==> src/rtl/cpu_defs_pkg.sv <==
// Shared CPU constants: IM placement/size, fetch FSM encoding and IM address helper.
package cpu_defs;

  localparam logic [31:0] BASE_ADDR   = 32'h0000_3000;
  localparam int unsigned DEPTH_WORDS = 4096;
  localparam int unsigned AW          = 12;
  localparam logic [31:0] IM_BYTES    = 32'(4 * DEPTH_WORDS);
  localparam logic [31:0] PC_STEP     = 32'd4;

  typedef enum logic [1:0] {
    S_LOAD  = 2'd0,
    S_RUN   = 2'd1,
    S_FAULT = 2'd2
  } state_e;

  // IM word index of a byte address inside the IM window.
  function automatic logic [AW-1:0] im_word_addr(input logic [31:0] byte_addr);
    logic [31:0] off;
    off = byte_addr - BASE_ADDR;
    return off[AW+1:2];
  endfunction

endpackage

==> src/rtl/fetch_range_chk.sv <==
// Combinational fetch-address check: word aligned and inside the IM window.
module fetch_range_chk
  import cpu_defs::*;
(
  input  logic [31:0] npc_i,
  output logic        legal_o
);

  logic [31:0] off;
  logic        aligned;
  logic        in_window;

  // Unsigned 32-bit offset: addresses below BASE_ADDR wrap to huge values and fail.
  assign off       = npc_i - BASE_ADDR;
  assign aligned   = (npc_i[1:0] == 2'b00);
  assign in_window = (off < IM_BYTES);
  assign legal_o   = aligned & in_window;

endmodule

==> src/rtl/im_fetch_ctrl.sv <==
// Owns the IM write port during program load, then drives the F-stage PC with
// stall/redirect handling and traps on illegal fetch addresses.
module im_fetch_ctrl
  import cpu_defs::*;
(
  input  logic          clk,
  input  logic          reset,
  input  logic          ld_valid,
  input  logic [AW-1:0] ld_addr,
  input  logic [31:0]   ld_data,
  output logic          ld_ready,
  input  logic          ld_done,
  output logic          im_we,
  output logic [AW-1:0] im_waddr,
  output logic [31:0]   im_wdata,
  input  logic          stall,
  input  logic          redirect,
  input  logic [31:0]   redirect_pc,
  output logic [31:0]   pc,
  output logic          pc_valid,
  output logic [31:0]   fetch_count,
  output logic          fault,
  output logic [31:0]   fault_pc
);

  state_e      state_q;
  logic [31:0] pc_q;
  logic        pc_valid_q;
  logic        ld_ready_q;
  logic [31:0] fetch_count_q;
  logic        fault_q;
  logic [31:0] fault_pc_q;

  logic [31:0] npc_d;
  logic        npc_legal;

  // Candidate next PC when not stalled; a stalled redirect is dropped since D re-presents it.
  always_comb begin
    npc_d = pc_q + PC_STEP;
    if (redirect) begin
      npc_d = redirect_pc;
    end
  end

  fetch_range_chk u_range_chk (
    .npc_i   (npc_d),
    .legal_o (npc_legal)
  );

  always_ff @(posedge clk) begin
    if (reset) begin
      state_q       <= S_LOAD;
      pc_q          <= BASE_ADDR;
      pc_valid_q    <= 1'b0;
      ld_ready_q    <= 1'b1;
      fetch_count_q <= 32'd0;
      fault_q       <= 1'b0;
      fault_pc_q    <= 32'd0;
    end else begin
      case (state_q)
        S_LOAD: begin
          ld_ready_q <= 1'b1;
          pc_valid_q <= 1'b0;
          if (ld_done) begin
            state_q    <= S_RUN;
            pc_q       <= BASE_ADDR;
            pc_valid_q <= 1'b1;
            ld_ready_q <= 1'b0;
          end
        end
        S_RUN: begin
          ld_ready_q <= 1'b0;
          if (!stall) begin
            fetch_count_q <= fetch_count_q + 32'd1;
            if (npc_legal) begin
              pc_q <= npc_d;
            end else begin
              // pc keeps the last legal value; the offender is reported separately.
              state_q    <= S_FAULT;
              pc_valid_q <= 1'b0;
              fault_q    <= 1'b1;
              fault_pc_q <= npc_d;
            end
          end
        end
        S_FAULT: begin
          pc_valid_q <= 1'b0;
          ld_ready_q <= 1'b0;
          fault_q    <= 1'b1;
        end
        default: begin
          state_q    <= S_FAULT;
          pc_valid_q <= 1'b0;
          ld_ready_q <= 1'b0;
          fault_q    <= 1'b1;
        end
      endcase
    end
  end

  // Loader writes go straight to the IM; a word offered during reset is dropped.
  assign im_we       = ld_valid & ld_ready_q & ~reset;
  assign im_waddr    = ld_addr;
  assign im_wdata    = ld_data;

  assign ld_ready    = ld_ready_q;
  assign pc          = pc_q;
  assign pc_valid    = pc_valid_q;
  assign fetch_count = fetch_count_q;
  assign fault       = fault_q;
  assign fault_pc    = fault_pc_q;

endmodule

==> config.mk <==
export PLATFORM = asap7
export DESIGN_NAME = im_fetch_ctrl
export DESIGN_NICKNAME = d
export VERILOG_FILES = /design/src/rtl/cpu_defs_pkg.sv /design/src/rtl/fetch_range_chk.sv /design/src/rtl/im_fetch_ctrl.sv
export SDC_FILE = /design/constraint.sdc
export NUM_CORES = 1
export LEC_CHECK = 0
export BUFFER_PORTS_ARGS = -buffer_cell BUFx3_ASAP7_75t_R
export CORE_MARGIN = 2
export CORE_UTILIZATION = 25
export CORNER = BC
export CTS_CLUSTER_DIAMETER = 50
export DETAILED_ROUTE_END_ITERATION = 6
export GPL_ROUTABILITY_DRIVEN = 0
export PLACE_DENSITY = 0.59
export SLEW_MARGIN = 20
export SYNTH_ARGS = -nofsm -noshare
export SYNTH_HDL_FRONTEND = slang
export SYNTH_SLANG_ARGS = --single-unit
==> constraint.sdc <==
# times in ps, capacitances in fF
create_clock -name clk -period 325 [get_ports clk]
set_clock_uncertainty 15 [all_clocks]
set_input_delay 32.5 -clock clk [delete_from_list [all_inputs] [get_ports clk]]
set_output_delay 32.5 -clock clk [all_outputs]
set_load 1 [all_outputs]
* Yosys cells after proc, flatten, opt, wreduce, memory -nomap -nowiden
Index checks and enable logic that the tools add are counted.
** Word-level totals
- Output and inout bits :: 144
- Register bits :: 101
- Word-level logic and storage cells :: 52
** Cells by class
- Mux-type cells :: 18
- Reduce and logical (&&, ||, !) cells :: 9
- Bitwise gates (word level) :: 8
- Equality and inequality tests :: 6
- $add $sub $neg :: 3
- Magnitude comparators :: 1
** Operator list (number)
- two-way mux 32 bit :: 4
- one-hot mux 32 bit (2 select lines) :: 1
- adder 32 x 1 -> 32 bit (second input constant) :: 1
- adder 32 x 3 -> 32 bit (second input constant) :: 1
- less-than comparator 32 x 15 -> 1 bit (second input constant) :: 1
- subtractor 32 x 14 -> 32 bit (second input constant) :: 1
- != test 2 bit (second input constant) :: 4
- AND reduction 4 bit :: 2
- two-way mux 1 bit :: 7
- two-way mux 2 bit :: 3
- one-hot mux 2 bit (3 select lines) :: 1
- AND reduction 3 bit :: 2
- NOT 1 bit :: 5
- zero test 2 bit :: 2
- one-hot mux 1 bit (2 select lines) :: 2
- AND reduction 2 bit :: 2
- bitwise AND 1 bit :: 3
- equality test 2 x 1 -> 1 bit (second input constant) :: 1
- equality test 2 bit (second input constant) :: 1
- nonzero test 2 bit :: 1

* Logic depth before layout (Yosys ltp)
- Depth after elaboration :: 8
- Mapped depth :: 13

* Cells and area by module
A second synthesis with hierarchy kept.
** Unflattened totals
- Cells, all modules :: 773
- Area, all modules :: 92.291 sq um
** By module, submodules not included
- im_fetch_ctrl :: instances 1, area each 89.652 sq um, sequential area each 29.452 sq um, cells an instance 753
- fetch_range_chk :: instances 1, area each 2.639 sq um, sequential area each 0.000 sq um, cells an instance 20

* Worst setup path before layout
Ideal clock, no wire load.
- Kind :: reg2reg
- Start point :: reg pc_q[9], in the netlist pc[9]
- End point :: reg fault_pc_q[6], in the netlist fault_pc[6]
- Data required time :: 294.9 ps
- Slack :: -40.3 ps
- Stages on the path, launching flop included :: 14
- Arrival :: 335.3 ps
- Library setup time :: 15.1 ps
- Period minus slack after synthesis :: 365.3 ps
- Cells stage by stage :: DFFHQNx1 > BUFx6f > OR5x1 > OR4x1 > BUFx3 > OR5x1 > OA221x2 > OR5x1 > OR5x1 > NAND2x1 > BUFx3 > BUFx6f > AND2x2 > OA21x2
** On the way
- Longest elaborated chain between the ends :: 7
** RTL lines
- start: declaration :: line im_fetch_ctrl.sv:27 : logic [31:0] pc_q;
- start signal: assignment :: line im_fetch_ctrl.sv:76 : pc_q <= npc_d;
- adder 32 x 3 -> 32 bit :: line im_fetch_ctrl.sv:39 : npc_d = pc_q + PC_STEP;
- two-way mux 32 bit :: line im_fetch_ctrl.sv:40 : if (redirect) begin
- subtractor 32 x 14 -> 32 bit :: line fetch_range_chk.sv:14 : assign off = npc_i - BASE_ADDR;
- less-than comparator 32 x 15 -> 1 bit :: line fetch_range_chk.sv:16 : assign in_window = (off < IM_BYTES);
- bitwise AND 1 bit :: line fetch_range_chk.sv:17 : assign legal_o = aligned & in_window;
- NOT 1 bit (no line)
- AND reduction 3 bit (no line)
- end signal: assignment :: line im_fetch_ctrl.sv:82 : fault_pc_q <= npc_d;
- end: declaration :: line im_fetch_ctrl.sv:32 : logic [31:0] fault_pc_q;
Every way passes these cells.
A chain may end at the register's enable or synchronous reset.

* Worst setup path in the final report
- Start point :: reg pc_q[6], in the netlist pc[6]
- End point :: reg pc_q[13], in the netlist pc[13]
** On the way
- Longest elaborated chain between the ends :: 7
** RTL lines (line)
- adder 32 x 3 -> 32 bit (*) :: im_fetch_ctrl.sv:39
- two-way mux 32 bit (*) :: im_fetch_ctrl.sv:40
- subtractor 32 x 14 -> 32 bit :: fetch_range_chk.sv:14
- less-than comparator 32 x 15 -> 1 bit :: fetch_range_chk.sv:16
- bitwise AND 1 bit :: fetch_range_chk.sv:17
- != test 2 bit (no line)
- AND reduction 4 bit (no line)
Mark *: on every way between the ends. The rest lies on a longest branch, timed or not. The select of a mux whose other input is x is not followed.

==> results.md <==
- Initial Util: approximately 25%
- H-tree levels: 3
- Crit. Startpoint: pc[6]
- Kind of critical path: reg2reg
- Die extent in x: ~23 µm
- Netlist Area Pre-Place: approximately 91 µm²
- Port-buffer cells: 137
- Failing checks: negative setup slack
- Startpoint types: register
- Hold_sp: ld_done
- Most common cell after layout, fill and taps aside: BUFx3
- GRT Total Usage: about 5.4%
- Largest net degree at the start of global routing: 34
- Avg Inst Size Synth: between 0.1 and 0.15 µm²
- RR Startpoint: pc[6]
- HP Class: in2reg
- Worst Path Arrival: 373 ps
- Fmax: about 2900 MHz
- WL final: about 2500 µm
- GRT overflow: 0
- P_leak: 86.9 nW
- Post-synth cell types: 37
- Num Clock Sinks: between 100 and 150
- CP max stage cell: DFFHQNx1
- CTS tree: built
- Routed Antenna Nets: 0
- Adder-Cell Fraction of Synth Area: 0%
- Number of inserted diodes: 0
- Power Dens Cells: around 8500 nW/µm²
- Via density: between 6 and 7
- I/O pin count: ~230
- CTS Root Cell: BUFx4
- Required @ worst endpoint: 351 ps
- Deepest clock path buffer count: 2
- Max_cap viols: 0
- Crit path max fanout: 11
- Worst Setup End Kind: register
- Vias: just over 7000
- Async SR Flop Fraction: 0%
- Compound-Gate Fraction of Synth Area: approximately a fifth
- Layout Nets: around 1000
- Total power: roughly 0.99 mW
- Worst path cell trace: OR5x1 > OR4x1 > BUFx6f > BUFx3 > NOR2x1 > AO221x1 > AND5x1 > AND5x2 > AO21x2 > NOR2x1 > BUFx6f > AOI22x1
- Buffers & Inverters on Critical Path: 3
- Crit-path max cell delay: 41 ps
- Synth-to-Final Area Change: 27.5%
- Sequential area share after synthesis: roughly a third
- Hpwl dp: 1980 µm
- Vias in the first global route: 6624
- Slew Viols, Final: 0
- Yosys warnings: 1
- Residual DRC: 0
- Gate Count Post-Synth: 768
- Post-synthesis xor/xnor area fraction: between 3 and 4%
- Global-route wire length before repair: 3630 µm
- Dominant synthesized flop cell: DFFHQNx1
- Avg WL per Cell: approximately 2.2 µm
- Flop and latch count out of synthesis: 101
- Slew @ Worst Pin: ~96 ps
- RSZ-0062 raised after global routing: true
- Num CTS Buffers: 9
- Worst VDD drop: 0.00326 V
- Simple-gate portion of the synthesized area: between 30% and 40%
- Core Footprint: 359 µm²
- Chip Height: between 20 and 25 µm
- Period utilisation layout: 107%
- Hold_ws: roughly 4.2 ps
- DR pass1 iterations: 4
- Num rows: 70
- Fin crit period: about 350 ps
- Final Hold Viols: 0
- Syn_nets: between 800 and 900
- DRT iter0 DRCs: 139
- Main combinational cell family by area after synthesis: simple AND/OR/NAND/NOR gates
- Later-pin clock latency in the skew report: approximately 52 ps
- Rel. slew slack: a little over two thirds
- Cell family with most CP delay: simple AND/OR/NAND/NOR gates
- Layout cell share with drive strength beyond 1: about half
- Die ar.: around 530 µm²
- Final setup viols: 66
- Status: finished, violations left
- Final WS setup: -22.4 ps
- Reg clk slew, reported paths: between 20 and 25 ps
- Commonest cells after routing, fill and taps aside: BUFx3, INVx1, DFFHQNx1, AND2x2, AND3x1
## logic make-up (layout without fill, tap and decap cells)
kind of cell / count (synthesis) / in the layout
buffers and inverters: 192 / 392
xor gates and xnor gates: 22 / 22
DFF: 101 / 101
and+or+nand+nor: 302 / 303
AOI/OAI and AO/OA: 151 / 151
## routing by layer
metal	wire, µm	vias to the layer above	track usage, %
M6	7	0	0.206
M2	964	3763	11.5
M4	281	122	3.20
M7	0	-	0
M3	1110	367	10.2
M5	93	28	1.43
M1	-	2918	-
## report_power, final
group          internal, mW  switching [mW]
Clock                 0.162           0.184
Combinational        0.0844          0.0795
Sequential            0.476         0.00291
Total                 0.722           0.266
## synth_stat cells (7+ instances only)
| cell | instances | area share [%] |
|---|---|---|
| AND2x2 | 83 | 8.0 |
| AND3x1 | 57 | 5.5 |
| AO21x1 | 37 | 3.6 |
| AOI21x1 | 7 | 0.90 |
| BUFx2 | 78 | 6.2 |
| BUFx3 | 7 | 0.67 |
| DFFHQNx1 | 101 | 32 |
| INVx1 | 105 | 5.0 |
| NAND2x1 | 35 | 3.4 |
| NOR2x1 | 22 | 2.1 |
| NOR3x1 | 9 | 1.6 |
| OA211x2 | 10 | 1.3 |
| OA21x2 | 43 | 4.8 |
| OA31x2 | 10 | 2.4 |
| OAI21x1 | 22 | 2.8 |
| OR2x2 | 21 | 2.0 |
| OR3x1 | 24 | 2.3 |
| OR4x1 | 19 | 2.1 |
| OR5x1 | 20 | 2.6 |
| XNOR2x2 | 21 | 3.7 |
## worst paths after layout
| kind | to | slack (ps) | cells past startpoint |
|---|---|---|---|
| setup / recovery | pc[13] | -22 | 12 |
| hold / removal | state_q[0] | 4 | 5 |
| setup reg to reg | pc[13] | -22 | 12 |
| hold reg to reg | pc_valid | 30 | 2 |
## through the flow
step / area (µm²) / utilization [%] / std cells / TNS (ps) / setup slack [ps]
finish: 116 / 32.3 / 1109 / -1062 / -22.4
CTS: 114 / 31.8 / 1093 / -868 / -19.1
global placement: 110 / 30.7 / 1062 / -855 / -19.3
detailed placement: 110 / 30.7 / 1062 / -904 / -20.3
floorplan: 91.2 / - / 768 / -1968 / -40.2
global route: 116 / 32.3 / 1109 / -1479 / -30.0
## flip-flops by register name, indices dropped and copies added (netlist names)
name and flops:
pc 32, pc_valid 1, state_q 2, fault_pc 32
ld_ready 1, fault 1, fetch_count 32
## area by class of cell
cell class	count	area, µm²
fill	1751	243
multi-input combinational	476	50.7
inverter	105	4.61
clock buffer	11	1.79
timing repair buffer	271	24.6
clock inverter	5	0.744
sequential	101	29.5
tap	140	4.08
## worst register-to-register path, stage by stage (launching register included)
cell and delay (ps):
DFFHQNx1 41, OR5x1 39, OR4x1 30, BUFx6f 17, BUFx3 22, NOR2x1 14
AO221x1 23, AND5x1 33, AND5x2 30, AO21x2 21, NOR2x1 18, BUFx6f 23
AOI22x1 12
## what timing repair did
| item | 4_1_cts | 5_1_grt |
|---|---|---|
| gates cloned | 4 | 2 |
| setup buffers | 1 | 14 |
| pin swaps | 2 | 13 |
| endpoints found under the hold margin | 7 | 0 |
| hold buffers | 10 | 0 |
| endpoints found under the setup margin | 68 | 68 |
| gates resized for setup | 5 | 9 |
(Power assumes the default switching activity.)
